--- src/rtl/lane_deskew_ctrl.sv ---
// JESD204B RX lane deskew controller: waits for all enabled lanes, scans latencies,
// computes per-lane release delays. Optional relock on ready loss: LANE_DESKEW_RELOCK_EN.
module lane_deskew_ctrl #(
  parameter int unsigned L               = 1,
  parameter int unsigned PARALLEL_OCTETS = 4,
  parameter int unsigned MAX_SKEW        = 16,
  parameter int unsigned TIMEOUT         = 2047,
  parameter int unsigned DLY_W           = $clog2(MAX_SKEW + 1)
) (
  input  logic               clk_i,
  input  logic               rst_ni,
  input  logic [L*14-1:0]    lane_latency_i,
  input  logic [L-1:0]       lane_latency_ready_i,
  input  logic [L-1:0]       lane_enable_i,
  input  logic               restart_i,
  output logic [L*DLY_W-1:0] lane_delay_o,
  output logic [L*3-1:0]     lane_octet_shift_o,
  output logic [10:0]        max_skew_o,
  output logic               release_o,
  output logic               aligned_o,
  output logic               skew_err_o,
`ifdef LANE_DESKEW_RELOCK_EN
  output logic [7:0]         relock_cnt_o,
`endif
  output logic               timeout_err_o
);

  localparam int unsigned IdxW    = (L > 1) ? $clog2(L) : 1;
  localparam int unsigned TmoW    = $clog2(TIMEOUT + 1);
  localparam logic [TmoW-1:0] TmoMax  = TmoW'(TIMEOUT);
  localparam logic [IdxW-1:0] IdxLast = IdxW'(L - 1);
  localparam logic [10:0]     SkewMax = 11'(MAX_SKEW);

  if (TIMEOUT < 1) begin : g_bad_timeout
    $error("TIMEOUT must be at least 1");
  end
  if (PARALLEL_OCTETS < 1) begin : g_bad_octets
    $error("PARALLEL_OCTETS must be at least 1");
  end

  typedef enum logic [2:0] {StWaitAll, StScan, StCheck, StAligned, StError} state_e;

  state_e          state_q;
  logic [TmoW-1:0] tmo_q;
  logic [IdxW-1:0] idx_q;
  logic [L-1:0]    en_q;
  logic [10:0]     max_q, min_q;
  logic            seen_q;

  logic        all_ready;
  logic        ready_drop;
  logic [10:0] cur_beat;
  logic [10:0] spread;

  assign all_ready  = ((lane_latency_ready_i & lane_enable_i) == lane_enable_i) &&
                      (lane_enable_i != '0);
  assign ready_drop = (lane_latency_ready_i & en_q) != en_q;
  assign cur_beat   = lane_latency_i[idx_q*14+3 +: 11];
  assign spread     = max_q - min_q;

  always_ff @(posedge clk_i or negedge rst_ni) begin
    if (!rst_ni) begin
      state_q            <= StWaitAll;
      tmo_q              <= '0;
      idx_q              <= '0;
      en_q               <= '0;
      max_q              <= '0;
      min_q              <= '0;
      seen_q             <= 1'b0;
      lane_delay_o       <= '0;
      lane_octet_shift_o <= '0;
      max_skew_o         <= '0;
      release_o          <= 1'b0;
      aligned_o          <= 1'b0;
      skew_err_o         <= 1'b0;
      timeout_err_o      <= 1'b0;
`ifdef LANE_DESKEW_RELOCK_EN
      relock_cnt_o       <= '0;
`endif
    end else if (restart_i) begin
      state_q            <= StWaitAll;
      tmo_q              <= '0;
      lane_delay_o       <= '0;
      lane_octet_shift_o <= '0;
      max_skew_o         <= '0;
      release_o          <= 1'b0;
      aligned_o          <= 1'b0;
      skew_err_o         <= 1'b0;
      timeout_err_o      <= 1'b0;
    end else begin
      unique case (state_q)
        StWaitAll: begin
          if (lane_enable_i == '0) begin
            tmo_q <= '0;
          end else if (tmo_q != TmoMax) begin
            tmo_q <= tmo_q + TmoW'(1);
          end
          if (all_ready) begin
            en_q    <= lane_enable_i;
            idx_q   <= '0;
            max_q   <= '0;
            min_q   <= '0;
            seen_q  <= 1'b0;
            tmo_q   <= '0;
            state_q <= StScan;
          end else if ((lane_enable_i != '0) && (tmo_q == TmoMax)) begin
            timeout_err_o <= 1'b1;
            state_q       <= StError;
          end
        end
        StScan: begin
          if (ready_drop) begin
            tmo_q   <= '0;
            state_q <= StWaitAll;
          end else begin
            // The first enabled lane seeds both extremes.
            if (en_q[idx_q]) begin
              if (!seen_q || (cur_beat > max_q)) max_q <= cur_beat;
              if (!seen_q || (cur_beat < min_q)) min_q <= cur_beat;
              seen_q <= 1'b1;
            end
            if (idx_q == IdxLast) begin
              state_q <= StCheck;
            end else begin
              idx_q <= idx_q + IdxW'(1);
            end
          end
        end
        StCheck: begin
          max_skew_o <= spread;
          if (spread > SkewMax) begin
            skew_err_o <= 1'b1;
            state_q    <= StError;
          end else begin
            for (int i = 0; i < L; i++) begin
              lane_delay_o[i*DLY_W +: DLY_W] <=
                en_q[i] ? DLY_W'(max_q - lane_latency_i[i*14+3 +: 11]) : '0;
              lane_octet_shift_o[i*3 +: 3] <= lane_latency_i[i*14 +: 3];
            end
            release_o <= 1'b1;
            aligned_o <= 1'b1;
            state_q   <= StAligned;
          end
        end
        StAligned: begin
`ifdef LANE_DESKEW_RELOCK_EN
          if (ready_drop) begin
            state_q            <= StWaitAll;
            tmo_q              <= '0;
            release_o          <= 1'b0;
            aligned_o          <= 1'b0;
            lane_delay_o       <= '0;
            lane_octet_shift_o <= '0;
            max_skew_o         <= '0;
            if (relock_cnt_o != 8'hFF) relock_cnt_o <= relock_cnt_o + 8'd1;
          end
`endif
        end
        StError: begin
          release_o <= 1'b0;
          aligned_o <= 1'b0;
        end
        default: state_q <= StWaitAll;
      endcase
    end
  end

endmodule

--- config.mk ---
export PLATFORM = asap7
export DESIGN_NAME = lane_deskew_ctrl
export DESIGN_NICKNAME = d
export VERILOG_FILES = /design/src/rtl/lane_deskew_ctrl.sv
export SDC_FILE = /design/constraint.sdc
export NUM_CORES = 1
export LEC_CHECK = 0
export ABC_AREA = 1
export ABC_CLOCK_PERIOD_IN_PS = 550
export BUFFER_PORTS_ARGS = -buffer_cell BUFx4_ASAP7_75t_R
export CORE_MARGIN = 2.5
export CORE_UTILIZATION = 45
export CORNER = BC
export CTS_BUF_LIST = BUFx8_ASAP7_75t_R BUFx16f_ASAP7_75t_R
export CTS_CLUSTER_DIAMETER = 30
export DETAILED_ROUTE_END_ITERATION = 12
export SLEW_MARGIN = 0
export SYNTH_ARGS = -nofsm -noshare
export SYNTH_HDL_FRONTEND = slang
export SYNTH_SLANG_ARGS = --single-unit
--- constraint.sdc ---
# times in ps, capacitances in fF
create_clock -name clk_i -period 550 [get_ports clk_i]
set_input_delay 27.5 -clock clk_i [delete_from_list [all_inputs] [get_ports clk_i]]
set_output_delay 27.5 -clock clk_i [all_outputs]
set_load 5 [all_outputs]
--- asap7_excerpts/config.mk ---
# From asap7/config.mk (excerpt)
# A value set with ?= is a default, which the design's own settings replace.
export DONT_USE_CELLS          = *x1p*_ASAP7* *xp*_ASAP7*
export DONT_USE_CELLS          += SDF* ICG*
export IO_PLACER_H             ?= M4
export IO_PLACER_V             ?= M5
export PLACE_DENSITY ?= 0.60
export MIN_ROUTING_LAYER       ?= M2
export MIN_CLK_ROUTING_LAYER   ?= M4
export MAX_ROUTING_LAYER       ?= M7
--- asap7_excerpts/tech.lef ---
# From asap7/lef/asap7_tech_1x_201209.lef (excerpt)
LAYER M1
  TYPE ROUTING ;
  DIRECTION VERTICAL ;
  PITCH 0.036 ;
  WIDTH 0.018 ;
END M1
LAYER M2
  TYPE ROUTING ;
  DIRECTION HORIZONTAL ;
  WIDTH 0.018 ;
  PITCH 0.045 0.036 ;
END M2
LAYER M3
  TYPE ROUTING ;
  DIRECTION VERTICAL ;
  PITCH 0.036 ;
  WIDTH 0.018 ;
END M3
LAYER M4
  TYPE ROUTING ;
  DIRECTION HORIZONTAL ;
  PITCH 0.048 ;
  WIDTH 0.024 ;
END M4
LAYER M5
  TYPE ROUTING ;
  DIRECTION VERTICAL ;
  PITCH 0.048 ;
  WIDTH 0.024 ;
END M5
LAYER M6
  TYPE ROUTING ;
  DIRECTION HORIZONTAL ;
  PITCH 0.064 ;
  WIDTH 0.032 ;
END M6
LAYER M7
  TYPE ROUTING ;
  DIRECTION VERTICAL ;
  PITCH 0.064 ;
  WIDTH 0.032 ;
  TYPE ROUTING ;
  DIRECTION VERTICAL ;
END M7
# From asap7/lef/asap7sc7p5t_28_R_1x_220121a.lef (excerpt)
SITE asap7sc7p5t
  CLASS CORE ;
  SIZE 0.054 BY 0.270 ;
END asap7sc7p5t
--- asap7_excerpts/setRC.tcl ---
# From asap7/setRC.tcl (excerpt)
# Resistance in kohm and capacitance in fF, per um of wire. Final timing uses extracted values instead.
set_layer_rc -layer M2 -resistance 4.62311E-02 -capacitance 1.84542E-01
set_layer_rc -layer M3 -resistance 3.63251E-02 -capacitance 1.53955E-01
set_layer_rc -layer M4 -resistance 2.03083E-02 -capacitance 1.89434E-01
set_layer_rc -layer M5 -resistance 1.93005E-02 -capacitance 1.71593E-01
set_layer_rc -layer M6 -resistance 1.18619E-02 -capacitance 1.76146E-01
set_layer_rc -layer M7 -resistance 1.25311E-02 -capacitance 1.47030E-01
set_wire_rc -signal -resistance 3.23151E-02 -capacitance 1.73323E-01
set_wire_rc -clock -resistance 5.13971E-02 -capacitance 1.44549E-01
--- asap7_excerpts/cells.lib ---
/* Excerpt of the cell library that the flow read, with its values unchanged. It holds, for a
   selection of cell families, the type with the most instances after synthesis (run 1). Some cells
   of the worst setup path after layout (run 1) are included. Delay tables are given for some arcs
   of that path, cut to the rows and columns near its slews and loads. Where several tables fit an
   arc's edges, the slowest sets its delay; tables that set no delay on this path are left out.
   Further tables are examples, with their first few index points only. All files have the units and
   conditions of the first. Other cells, attributes and tables are omitted. */
/* asap7/lib/NLDM/asap7sc7p5t_AO_RVT_FF_nldm_211120.lib.gz */
library (asap7sc7p5t_AO_RVT_FF_nldm_211120) {
  delay_model : table_lookup;
  capacitive_load_unit (1,ff);
  leakage_power_unit : "1pW";
  time_unit : "1ps";
  voltage_unit : "1V";
  nom_temperature : 0;
  nom_voltage : 0.77;
  operating_conditions (PVT_0P77V_0C) {
    process : 1;
    temperature : 0;
    voltage : 0.77;
  }
  lu_table_template (delay_template_7x7_x1) {
    variable_1 : input_net_transition;
    variable_2 : total_output_net_capacitance;
  }
  cell (AOI21x1_ASAP7_75t_R) {
    area : 0.11664;
    pin (Y) {
      direction : output;
      function : "(!A1 * !B) + (!A2 * !B)";
      timing () {
        related_pin : "B";
        timing_sense : negative_unate;
        timing_type : combinational;
        when : "(A1 * !A2)";
        cell_fall (delay_template_7x7_x1) {
          index_1 ("10, 20, 40");
          index_2 ("0.36, 0.72, 1.44");
          values ( \
            "5.55736, 6.48864, 8.12205", \
            "6.92996, 8.177, 10.2935", \
            "8.7669, 10.3678, 13.1575" \
          );
        }
      }
    }
    pin (A1) {
      direction : input;
      capacitance : 1.23979;
    }
    pin (A2) {
      direction : input;
      capacitance : 1.08977;
    }
    pin (B) {
      direction : input;
      capacitance : 1.24162;
    }
  }
}
/* asap7/lib/NLDM/asap7sc7p5t_INVBUF_RVT_FF_nldm_220122.lib.gz */
library (asap7sc7p5t_INVBUF_RVT_FF_nldm_211120) {
  lu_table_template (delay_template_7x7_x1) {
    variable_1 : input_net_transition;
    variable_2 : total_output_net_capacitance;
  }
  cell (INVx1_ASAP7_75t_R) {
    area : 0.04374;
    leakage_power () {
      value : 32.6162;
    }
    pin (Y) {
      direction : output;
      function : "!A";
      timing () {
        related_pin : "A";
        timing_sense : negative_unate;
        timing_type : combinational;
        cell_rise (delay_template_7x7_x1) {
          index_1 ("20, 40, 80");
          index_2 ("11.52, 23.04, 46.08");
          values ( \
            "38.7117, 68.7532, 129.057", \
            "45.8807, 76.0423, 136.01", \
            "59.6935, 89.9615, 149.886" \
          );
        }
      }
    }
    pin (A) {
      direction : input;
      capacitance : 0.683716;
    }
  }
}
/* asap7/lib/NLDM/asap7sc7p5t_OA_RVT_FF_nldm_211120.lib.gz */
library (asap7sc7p5t_OA_RVT_FF_nldm_211120) {
  lu_table_template (delay_template_7x7_x1) {
    variable_1 : input_net_transition;
    variable_2 : total_output_net_capacitance;
  }
  cell (OAI21x1_ASAP7_75t_R) {
    area : 0.11664;
    leakage_power () {
      value : 91.5746;
    }
    pin (Y) {
      direction : output;
      function : "(!A1 * !A2) + (!B)";
      timing () {
        related_pin : "B";
        timing_sense : negative_unate;
        timing_type : combinational;
        when : "(!A1 * A2)";
        cell_fall (delay_template_7x7_x1) {
          index_1 ("80, 160");
          index_2 ("23.04, 46.08");
          values ( \
            "74.4561, 119.809", \
            "95.8091, 145.462" \
          );
        }
      }
    }
    pin (A1) {
      direction : input;
      capacitance : 1.23921;
    }
    pin (A2) {
      direction : input;
      capacitance : 1.07892;
    }
    pin (B) {
      direction : input;
      capacitance : 1.37889;
    }
  }
}
/* asap7/lib/NLDM/asap7sc7p5t_SIMPLE_RVT_FF_nldm_211120.lib.gz */
library (asap7sc7p5t_SIMPLE_RVT_FF_nldm_250407) {
  lu_table_template (delay_template_7x7) {
    variable_1 : input_net_transition;
    variable_2 : total_output_net_capacitance;
  }
  power_lut_template (power_template_7x7) {
    variable_1 : input_transition_time;
    variable_2 : total_output_net_capacitance;
  }
  cell (AND3x1_ASAP7_75t_R) {
    area : 0.08748;
    pin (Y) {
      direction : output;
      function : "(A * B * C)";
      timing () {
        related_pin : "A";
        timing_sense : positive_unate;
        timing_type : combinational;
        cell_rise (delay_template_7x7) {
          index_1 ("10, 20, 40, 80");
          index_2 ("1.44, 2.88");
          values ( \
            "19.9042, 24.3472", \
            "22.4517, 26.9087", \
            "25.891, 30.4629", \
            "30.7526, 35.2763" \
          );
        }
      }
    }
    pin (A) {
      direction : input;
      capacitance : 0.653322;
    }
    pin (B) {
      direction : input;
      capacitance : 0.612447;
    }
    pin (C) {
      direction : input;
      capacitance : 0.645417;
    }
  }
  cell (NAND2x1_ASAP7_75t_R) {
    area : 0.08748;
    cell_leakage_power : 73.0228;
    leakage_power () {
      value : 73.0228;
    }
    pin (Y) {
      direction : output;
      function : "(!A) + (!B)";
      timing () {
        related_pin : "B";
        timing_sense : negative_unate;
        timing_type : combinational;
        cell_fall (delay_template_7x7) {
          index_1 ("5, 10, 20");
          index_2 ("0.72, 1.44, 2.88, 5.76");
          values ( \
            "5.07962, 6.60964, 9.56679, 15.401", \
            "6.2146, 8.04685, 11.0664, 16.9149", \
            "7.52647, 9.95867, 13.8238, 19.9753" \
          );
        }
      }
      internal_power () {
        related_pin : "B";
        rise_power (power_template_7x7) {
          index_1 ("5, 10");
          index_2 ("0.72, 1.44");
          values ( \
            "0.258992, 0.283162", \
            "0.236216, 0.257186" \
          );
        }
      }
    }
    pin (A) {
      direction : input;
      capacitance : 1.07898;
    }
    pin (B) {
      direction : input;
      capacitance : 1.08055;
    }
  }
  cell (NOR2x1_ASAP7_75t_R) {
    area : 0.08748;
    cell_leakage_power : 45.8729;
    leakage_power () {
      value : 45.8729;
    }
    pin (Y) {
      direction : output;
      function : "(!A * !B)";
      timing () {
        related_pin : "B";
        timing_sense : negative_unate;
        timing_type : combinational;
        cell_rise (delay_template_7x7) {
          index_1 ("80, 160, 320");
          index_2 ("1.44, 2.88, 5.76");
          values ( \
            "19.3293, 27.0275, 39.0425", \
            "24.9336, 34.8863, 50.7146", \
            "32.3296, 45.2711, 65.9873" \
          );
        }
      }
    }
    pin (A) {
      direction : input;
      capacitance : 1.08944;
    }
    pin (B) {
      direction : input;
      capacitance : 1.10419;
    }
  }
}
/* asap7/lib/NLDM/asap7sc7p5t_SEQ_RVT_FF_nldm_220123.lib */
library (asap7sc7p5t_SEQ_RVT_FF_nldm_220123) {
  lu_table_template (delay_template_7x7) {
    variable_1 : input_net_transition;
    variable_2 : total_output_net_capacitance;
  }
  power_lut_template (passive_power_template_7x1) {
    variable_1 : input_transition_time;
  }
  cell (DFFASRHQNx1_ASAP7_75t_R) {
    area : 0.37908;
    leakage_power () {
      value : 190.671;
    }
    pin (QN) {
      direction : output;
      function : "IQN";
      timing () {
        related_pin : "CLK";
        timing_sense : non_unate;
        timing_type : rising_edge;
        cell_rise (delay_template_7x7) {
          index_1 ("10, 20");
          index_2 ("5.76, 11.52, 23.04");
          values ( \
            "57.5094, 74.0094, 104.727", \
            "60.2201, 76.7139, 107.432" \
          );
        }
      }
    }
    pin (CLK) {
      direction : input;
      capacitance : 0.503152;
      internal_power () {
        when : "(!D * !RESETN * !SETN * !QN)";
        rise_power (passive_power_template_7x1) {
          index_1 ("5, 10");
          values ( \
            "0.3345, 0.32966" \
          );
        }
      }
    }
    pin (D) {
      direction : input;
      capacitance : 0.623429;
    }
    pin (RESETN) {
      direction : input;
      capacitance : 0.802909;
    }
    pin (SETN) {
      direction : input;
      capacitance : 1.16446;
    }
    ff (IQN,IQNN) {
      clear : "!SETN";
      clocked_on : "CLK";
      next_state : "!D";
      preset : "!RESETN";
    }
  }
}
# Yosys cells after proc, flatten, opt, wreduce, memory -nomap -nowiden
# Cells that the tools add are included.
# W data, S select, Z words.
[word_totals] register_bits=61 in_bits=19 word_cells=122
[op_classes] addsub=5 n_mul=1 n_lt_le_gt_ge=4 n_eq_ne=21 shift=1 muxes=49 n_bitwise=3 n_reduce_logical=25
[ops] op="$mux W11" n=14
[ops] op="$pmux W11 S2" n=3
[ops] op="$mux W3" n=9
[ops] op="$mux W5" n=4
[ops] op="$mux W1" n=15
[ops] op="$ne A2 B2 Y1 const B" n=7
[ops] op="$shiftx A14 B7 Y11" n=1
[ops] op="$pmux W3 S4" n=1
[ops] op="$reduce_and A3 Y1" n=4
[ops] op="$reduce_and A6 Y1" n=2
[ops] op="$add A11 B1 Y11 const B" n=1
[ops] op="$eq A11 B11 Y1 const B" n=1
[ops] op="$gt A11 B11 Y1" n=1
[ops] op="$gt A11 B5 Y1 const B" n=1
[ops] op="$lt A11 B11 Y1" n=1
[ops] op="$ne A11 B11 Y1 const B" n=1
[ops] op="$sub A11 B11 Y11" n=1
[ops] op="$reduce_bool A2 Y1" n=5
[ops] op="$ne A4 B4 Y1 const B" n=2
[ops] op="$add A5 B2 Y6 const B" n=1
[ops] op="$eq A3 B2 Y1 const B" n=2
[ops] op="$ne A3 B3 Y1 const B" n=2
[ops] op="$pmux W1 S2" n=3
[ops] op="$reduce_and A2 Y1" n=3
[ops] op="20 further kinds" n=24

# Depth between registers and ports, before layout
# Gate-level depths: netlist (run 1).
[logic_depth] ltp_word=9 ltp_mapped=16 mapped_depth_nobuf=16

# Worst setup path after synthesis (run 1)
# Ideal clock, no wire load.
[synth_timing] path_type="register -> register" from="reg min_q[0]" to="reg lane_delay_o[0]" setup_ps=15.0 arrival_time_ps=280.1 slack_ps=254.9 stages_incl_launch_ff=15 synth_period_minus_slack_ps=295.1 path_cell_list="DFFASRHQNx1 > INVx1 > NAND2x1 > INVx1 > FAx1 > NAND2x1 > AOI21x1 > AOI21x1 > XOR2x1 > INVx3 > NAND3x2 > NOR3x2 > AOI21x1 > NAND2x1 > NAND2x1"
[synth_via] elab_chain_cells=4
[synth_lines] item="start: declaration" line_no="47" text="logic [10:0] max_q, min_q;"
[synth_lines] item="start signal: assignment" line_no="119" text="if (!seen_q || (cur_beat < min_q)) min_q <= cur_beat;"
[synth_lines] item="$sub A11 B11 Y11" line_no="59" text="assign spread = max_q - min_q;"
[synth_lines] item="$gt A11 B5 Y1" line_no="131" text="if (spread > SkewMax) begin"
[synth_lines] item="$ne A2 B2 Y1 (no line)"
[synth_lines] item="$reduce_and A2 Y1 (no line)"
[synth_lines] item="end signal: indexed assignment" line_no="136" text="lane_delay_o[i*DLY_W +: DLY_W] <="
[synth_lines] item="end: declaration" line_no="16" text="output logic [L*DLY_W-1:0] lane_delay_o,"
# Every way passes these cells.
# A chain may end at the register's enable or synchronous reset.

# Final worst setup path (run 1)
[layout_timing] from="reg state_q[1]" to="reg max_q[1]"
[layout_via] elab_chain_cells=3 elab_cells_between_ends=9 cone_classes="5 x eq/ne; 1 x mux; 3 x reduce/logical"
[layout_lines] item="start: declaration" line_no="43" text="state_e state_q;"
[layout_lines] item="start signal: assignment" line_no="63" text="state_q <= StWaitAll;"
[layout_lines] item="start signal: assignment" line_no="81" text="state_q <= StWaitAll;"
[layout_lines] item="start signal: assignment" line_no="105" text="state_q <= StScan;"
[layout_lines] item="$eq A3 B1 Y1 or $logic_not A3 Y1 (tied branches)" line_no="91" text="unique case (state_q)"
[layout_lines] item="$ne A2 B2 Y1 (no line) or $reduce_bool A2 Y1 (tied branches)"
[layout_lines] item="$reduce_and A6 Y1 (no line)"
[layout_lines] item="end signal: assignment" line_no="118" text="if (!seen_q || (cur_beat > max_q)) max_q <= cur_beat;"
[layout_lines] item="end: declaration" line_no="47"
# Several ways; a longest one is shown, not always the timed one.

# Cells and area after synthesis (run 1), for the excerpt's cell types
[synth_cells_by_type] cell_type="INVx1" n=96 area_um2=4.199
[synth_cells_by_type] cell_type="NAND2x1" n=77 area_um2=6.736
[synth_cells_by_type] cell_type="DFFASRHQNx1" n=60 area_um2=22.745
[synth_cells_by_type] cell_type="NOR2x1" n=59 area_um2=5.161
[synth_cells_by_type] cell_type="OAI21x1" n=36 area_um2=4.199
[synth_cells_by_type] cell_type="AOI21x1" n=35 area_um2=4.082
[synth_cells_by_type] cell_type="AND3x1" n=29 area_um2=2.537
[synth_cells_by_type] cell_type="types not in the excerpt (35)" n=160 area_um2=19.435
[synth_cells_by_type] cell_type="all cells" n=552 area_um2=69.095

# Worst setup path after layout (run 1), arc by arc
# Loads are pin plus wire capacitance. Wire resistance can move a delay away from a plain table lookup.
[layout_path_start] path_type="register -> register" launch_clock_arrival_ps=39.5
[layout_arcs] cell_type="DFFASRHQNx1" arc="CLK to QN" edges="rise to rise" wire_delay_in_ps=0.0 in_slew_ps=10.0 output_load_fF=11.11 arc_delay_ps=71.4 t_out_ps=110.9
[layout_arcs] cell_type="AND3x1" arc="A to Y" edges="rise to rise" wire_delay_in_ps=0.9 in_slew_ps=78.2 output_load_fF=2.25 arc_delay_ps=33.0 t_out_ps=144.8
[layout_arcs] cell_type="AND3x1" arc="A to Y" edges="rise to rise" wire_delay_in_ps=0.1 in_slew_ps=19.2 output_load_fF=2.49 arc_delay_ps=25.4 t_out_ps=170.3
[layout_arcs] cell_type="NAND2x1" arc="B to Y" edges="rise to fall" wire_delay_in_ps=0.2 in_slew_ps=19.7 output_load_fF=2.65 arc_delay_ps=13.0 t_out_ps=183.6
[layout_arcs] cell_type="AND2x2" arc="B to Y" edges="fall to fall" wire_delay_in_ps=0.3 in_slew_ps=20.7 output_load_fF=16.24 arc_delay_ps=35.4 t_out_ps=219.2
[layout_arcs] cell_type="INVx1" arc="A to Y" edges="fall to rise" wire_delay_in_ps=1.8 in_slew_ps=48.0 output_load_fF=18.60 arc_delay_ps=65.2 t_out_ps=286.2
[layout_arcs] cell_type="OAI21x1" arc="B to Y" edges="rise to fall" wire_delay_in_ps=4.3 in_slew_ps=122.2 output_load_fF=26.67 arc_delay_ps=91.1 t_out_ps=381.6
[layout_arcs] cell_type="NOR2x1" arc="B to Y" edges="fall to rise" wire_delay_in_ps=5.3 in_slew_ps=145.4 output_load_fF=1.44 arc_delay_ps=23.9 t_out_ps=410.7
[layout_arcs] cell_type="AOI21x1" arc="B to Y" edges="rise to fall" wire_delay_in_ps=0.1 in_slew_ps=33.3 output_load_fF=0.65 arc_delay_ps=9.4 t_out_ps=420.2
[layout_path_end] arrival_time_ps=420.3 required_time_ps=581.1 slack_ps=160.9

==> results of run 1 <==
## logic make-up (layout without fill, tap and decap cells)
family                   after synthesis  in the layout  synth area share
AO/OA/AOI/OAI                        123            123             0.206
buffers and inverters                122            156            0.0909
adder cells (fa/ha/maj)                6              6            0.0135
flip-flops                            60             60             0.329
other                                  1             60          0.000633
XOR/XNOR                              24             24            0.0561
AND/OR/NAND/NOR                      216            216             0.304
## cell type report
| type | count | area, um^2 |
|---|---|---|
| Clock inverter | 4 | 0.248 |
| Sequential cell | 60 | 22.7 |
| Inverter | 102 | 4.64 |
| Tap cell | 90 | 2.62 |
| Tie cell | 60 | 2.62 |
| Timing Repair Buffer | 41 | 4.18 |
| Clock buffer | 9 | 1.57 |
| Fill cell | 820 | 70.9 |
| Multi-Input combinational cell | 369 | 40.0 |
## Yosys cell counts, types with 4 or more instances
cell type,instances
AOI22x1,4
BUFx3,5
NAND2x1,77
XOR2x2,19
AND3x1,29
NOR2x1,59
NAND3x1,18
AO22x1,13
BUFx2,13
AOI21x1,35
DFFASRHQNx1,60
OAI21x1,36
OA21x2,11
INVx1,96
AO21x1,15
AND2x2,19
MAJx2,4
## sequential cells by signal, summed over array words and instances (netlist names)
| name | count |
|---|---|
| state_q | 3 |
| aligned_o | 1 |
| seen_q | 1 |
| lane_octet_shift_o | 3 |
| max_q | 11 |
| timeout_err_o | 1 |
| skew_err_o | 1 |
| min_q | 11 |
| lane_delay_o | 5 |
| tmo_q | 11 |
| en_q | 1 |
| max_skew_o | 11 |
## worst register-to-register path: stages (launching register included)
cell	delay, ps
DFFASRHQNx1	71
AND3x1	34
AND3x1	26
NAND2x1	13
AND2x2	36
INVx1	67
OAI21x1	95
NOR2x1	29
AOI21x1	9
## worst max path at each step
stage,start,end,cells after the start
floorplan,min_q[0]$_DFFE_PN0P_,lane_delay_o[0]$_DFFE_PN0P_,14
global placement,state_q[1]$_DFFE_PN0P_,max_q[1]$_DFFE_PN0P_,8
detailed placement,state_q[1]$_DFFE_PN0P_,max_q[1]$_DFFE_PN0P_,8
CTS,state_q[1]$_DFFE_PN0P_,max_q[1]$_DFFE_PN0P_,8
global route,state_q[1]$_DFFE_PN0P_,max_q[1]$_DFFE_PN0P_,8
finish,state_q[1]$_DFFE_PN0P_,max_q[1]$_DFFE_PN0P_,8
## metal layers
metal	track usage	up-vias
M6	0	0
M3	0.110	186
M1	-	1868
M7	0	-
M4	0.0152	39
M2	0.125	2580
M5	0.0185	0
## cell usage in the layout, fill, tap and decap left out, drive strengths merged
master / n
DFFASRHQN: 60
INV: 106
OAI21: 36
NAND3: 19
OA211: 2
OR5: 1
AND5: 1
TIEHI: 60
OR4: 2
AO22: 13
AOI22: 4
MAJ: 4
OA21: 11
NOR3: 2
AND3: 29
AND2: 19
NOR2: 61
OAI22: 1
FA: 2
AND4: 2
AO32: 3
NAND2: 78
BUF: 50
XNOR2: 4
OR2: 2
AOI21: 35
AOI221: 1
AO21: 15
XOR2: 20
OA22: 2
## where the power goes
group	switching, mW	total [mW]	internal, mW
combinational	0.385	0.662	0.277
sequential	0.0665	0.244	0.177
clock	0.0612	0.138	0.0765
==> results.yml, run 1 <==
status:
  status: "finished, final reports clean"
power:
  p_leak_nw: 40.8
  finalPower_mw: 1.04
  peakVddDrop_v: 0.00319
  power_density_nw_per_um2: 13300
critical_path:
  crit_type: "flip-flop to flip-flop"
  cp_cell_sequence: "AND3x1 -> AND3x1 -> NAND2x1 -> AND2x2 -> INVx1 -> OAI21x1 -> NOR2x1 -> AOI21x1"
  r2r_end: "max_q[1]$_DFFE_PN0P_"
  cp_data_required_time_ps: 581
  cp_num_buf_inv: 1
  slowest_stage: "OAI21x1"
  crit_path_start_kind: "flip-flop"
  r2r_cells: 8
  r2r_slack_ps: 161
  critPathTopFamily: "simple AND/OR/NAND/NOR gates"
  end_kind: "flip-flop"
  crit_top_cell: "AND3x1"
  arrival_ps: 420
  crit_path_max_incr_delay_ps: 91
  path_max_fanout: 22
  rr_startpoint: "state_q[1]$_DFFE_PN0P_"
floorplan:
  dieArea_um2: 302
  rows: 45
  die_height_um: 17.4
  core_um2: 150
  ioPinCount: 42
  die_w_um: 17.4
  start_util: 0.462
placed_design:
  place_ws_ps: 165
  hpwlAfterDp_mm: 1.09
  dp.cells: 722
  place_area_um2: 76.8
  port_buffers: 41
  place_congestion: 0.530
clock_network:
  post-cts-setup-buffers: 0
  cts_resized: 0
  cts_tree: "done"
  clk_pin_slew_worst_paths_ps: 11
  clock-sinks: 60
  cts_htree_levels: 3
  postCtsHoldBufs: 0
  clk_path_buf_depth: 2
  root_buffer: "BUFx8"
  numCtsBuffers: 9
  clkLatencyLatePin_ps: 40
finish:
  nNetsFinal: 664
  final_cells: 735
  post-route-util: 0.526
  syn_to_final_growth_pct: 13.8
  antenna_cells: 0
  final_area_um2: 78.7
  drive_gt1_frac: 0.195
timing:
  hold_violations: 0
  setup_viol: 0
  period_needed_ps: 389
  fin_crit_sh: 0.708
  fin_ws_ps: 161
  rsz0062_at_grt: "no"
  finalClockSkew_ps: 1.74
  drv_slew: 0
  fmaxAchievable_mhz: 2570
  slew_headroom: 0.477
  tightest_slew_ps: 167
  hold_ws_ps: 2.44
  fin_setup_tns_ps: 0
global_routing:
  grt_overflow: 0
  grt_start_max_net_pins: 61
  grt_pass1_wl_mm: 2.15
  grt_usage: 0.0554
  grt_pass1_vias: 4388
route:
  wl_per_cell_um: 1.82
  vias: 4673
  dr.pass1.iters: 3
  postRouteAntennaNets: 0
  dr_wl_m4_um: 91
  top_layer: "M5"
  wl_m2_um: 548
  dr.first_iter.drc_count: 81
  vias_per_cell: 6.36
  dr_wl_m3_um: 651
  wl_mm: 1.34
  drc: 0
synth:
  ys_top_cells_by_area: "DFFASRHQNx1 (33%), NAND2x1 (9.7%), NOR2x1 (7.5%)"
  yosysTopAreaCellShare: 0.329
  seq_area_frac_synth: 0.329
  yosys_warnings: 1
  ys_ff_latch: 60
  synthCells: 552
  syn_area_per_cell_um2: 0.125
  synth_largest_area_cell: "DFFASRHQNx1"
  async_reset_ff_frac: 1.00
  netlist-cell-type-count: 42
  synth_area_um2: 69.1
  synth_ff_type: "DFFASRHQNx1"
min_path:
  hold_path_class: "input pin to asynchronous set/reset pin"
run:
  cap_violations: 0
Note: power is estimated with default switching activity, not from simulation.
==> inputs of run 2 (changes only) <==
Settings changed: ABC_CLOCK_PERIOD_IN_PS 550 to 370.
Clock period 550 ps to 370 ps, I/O delays scaled along.
==> results.yml, run 2 (same netlist as run 1, synthesis figures left out) <==
status:
  status: "finished, final reports clean"
global_routing:
  grt_pass1_wl_mm: 2.25
  grt_pass1_vias: 4488
  grt_usage: 0.0574
  grt_start_max_net_pins: 61
  grt_overflow: 0
power:
  finalPower_mw: 1.57
  p_leak_nw: 41.7
  peakVddDrop_v: 0.00472
  power_density_nw_per_um2: 19800
critical_path:
  crit_top_cell: "NAND2x1"
  crit_path_start_kind: "flip-flop"
  endpoint: "lane_delay_o[3]$_DFFE_PN0P_"
  r2r_slack_ps: 52
  end_kind: "flip-flop"
  path_max_fanout: 8
  crit_path_max_incr_delay_ps: 47
  cp_cell_sequence: "INVx1 -> NAND2x1 -> INVx1 -> FAx1 -> NAND2x1 -> AOI21x1 -> AOI21x1 -> XOR2x1 -> INVx3 -> NAND3x2 -> NOR3x2 -> AOI21x1 -> NAND2x1 -> NAND2x1"
  crit_type: "flip-flop to flip-flop"
  crit_start: "min_q[0]$_DFFE_PN0P_"
  rr_startpoint: "min_q[0]$_DFFE_PN0P_"
  r2r_end: "lane_delay_o[3]$_DFFE_PN0P_"
  arrival_ps: 344
  r2r_cells: 14
  slowest_stage: "DFFASRHQNx1"
  cp_data_required_time_ps: 396
timing:
  drv_slew: 0
  hold_ws_ps: 2.80
  rsz0062_at_grt: "no"
  slew_headroom: 0.506
  fmaxAchievable_mhz: 3150
  hold_violations: 0
  fin_ws_ps: 52.2
  fin_setup_tns_ps: 0
  tightest_slew_ps: 158
  finalClockSkew_ps: 2.69
  fin_crit_sh: 0.859
  period_needed_ps: 318
  setup_viol: 0
route:
  vias_per_cell: 6.32
  wl_per_cell_um: 1.87
  wl_mm: 1.40
  drc: 0
  dr.first_iter.drc_count: 82
  dr.pass1.iters: 4
  postRouteAntennaNets: 0
  vias: 4729
finish:
  antenna_cells: 0
  mostFrequentLayoutCell: "INVx1"
  nNetsFinal: 674
  multi_input_area_um2: 40.0
  fillCellCount: 801
  final_cell_mix: "INVx1 (98), NAND2x1 (77), DFFASRHQNx1 (60), TIEHIx1 (60), NOR2x1 (59)"
  seqCellArea_um2: 22.7
  drive_gt1_frac: 0.210
  syn_to_final_growth_pct: 15.3
  final_area_um2: 79.7
clock_network:
  clkLatencyLatePin_ps: 41
  cts_htree_levels: 3
  cts_resized: 0
  clock-sinks: 60
  root_buffer: "BUFx8"
  clk_path_buf_depth: 2
  numCtsBuffers: 9
  cts_tree: "done"
  clk_pin_slew_worst_paths_ps: 11
placed_design:
  place_area_um2: 77.3
  place_congestion: 0.570
  place_ws_ps: 53.3
  hpwlAfterDp_mm: 1.10
  port_buffers: 41
floorplan:
  core_um2: 150
  dieArea_um2: 302
  start_util: 0.462
  die_w_um: 17.4
  rows: 45
  ioPinCount: 42
  die_height_um: 17.4
min_path:
  hold_path_class: "input pin to asynchronous set/reset pin"
run:
  cap_violations: 0
-- run 2: changes by cell type in the layout (fill, tap and decap cells not counted), sizes merged --
cell,previous run,this run
INV,106,109
BUF,50,60
-- run 2: area by class of cell --
type	instances	area share
clock buffer	9	0.0198
inverter	102	0.0582
tie	60	0.0329
sequential	60	0.285
clock inverter	7	0.00531
tap	90	0.0329
timing repair buffer	51	0.0633
multi-input combinational	369	0.502
-- run 2: stage by stage --
stage / util / std cells
2_1_floorplan: - / 611
3_3_place_gp: 0.517 / 727
3_5_place_dp: 0.517 / 727
4_1_cts: 0.533 / 748
5_1_grt: 0.533 / 748
6_report: 0.533 / 748
-- run 2: timing repair --
item                                    CTS  global route
hold endpoints to repair                  7             0
setup buffers                             0             0
hold buffers                              5             0
endpoints found under the setup margin    0             0
-- run 2: worst min-delay path by stage --
stage | startpoint | to | slack [ps]
after floorplan | rst_ni | aligned_o$_DFFE_PN0P_ | 2
after global placement | tmo_q[3]$_DFFE_PN0P_ | tmo_q[3]$_DFFE_PN0P_ | 38
final | rst_ni | lane_octet_shift_o[1]$_DFFE_PN0P_ | 3
after CTS | restart_i | state_q[1]$_DFFE_PN0P_ | 6
after global routing | rst_ni | lane_octet_shift_o[2]$_DFFE_PN0P_ | 5
after detailed placement | lane_octet_shift_o[0]$_DFFE_PN0P_ | lane_octet_shift_o[0]$_DFFE_PN0P_ | 38
-- run 2: critical path, delay by kind of cell, from the launching register on --
kind | cells | cell delay, ps
buffers and inverters | 3 | 41
AND/OR/NAND/NOR | 6 | 92
XOR/XNOR | 1 | 27
flip-flops | 1 | 47
adder cells (fa/ha/maj) | 1 | 23
AO/OA/AOI/OAI | 3 | 68
-- run 2: report_power, final --
part,internal (mW),leakage (nW),switching (mW),total (mW)
Clock,0.116,1.61,0.101,0.217
Combinational,0.417,33.8,0.593,1.01
Sequential,0.263,6.34,0.0838,0.347
Total,0.796,41.7,0.778,1.57
-- run 2: per-layer routing --
metal,part of all wire,wire length (um),global-route usage
M6,0,0,0
M4,0.054,76,0.0146
M5,0.037,52,0.0204
M3,0.48,676,0.113
M2,0.43,597,0.130
M7,0,0,0
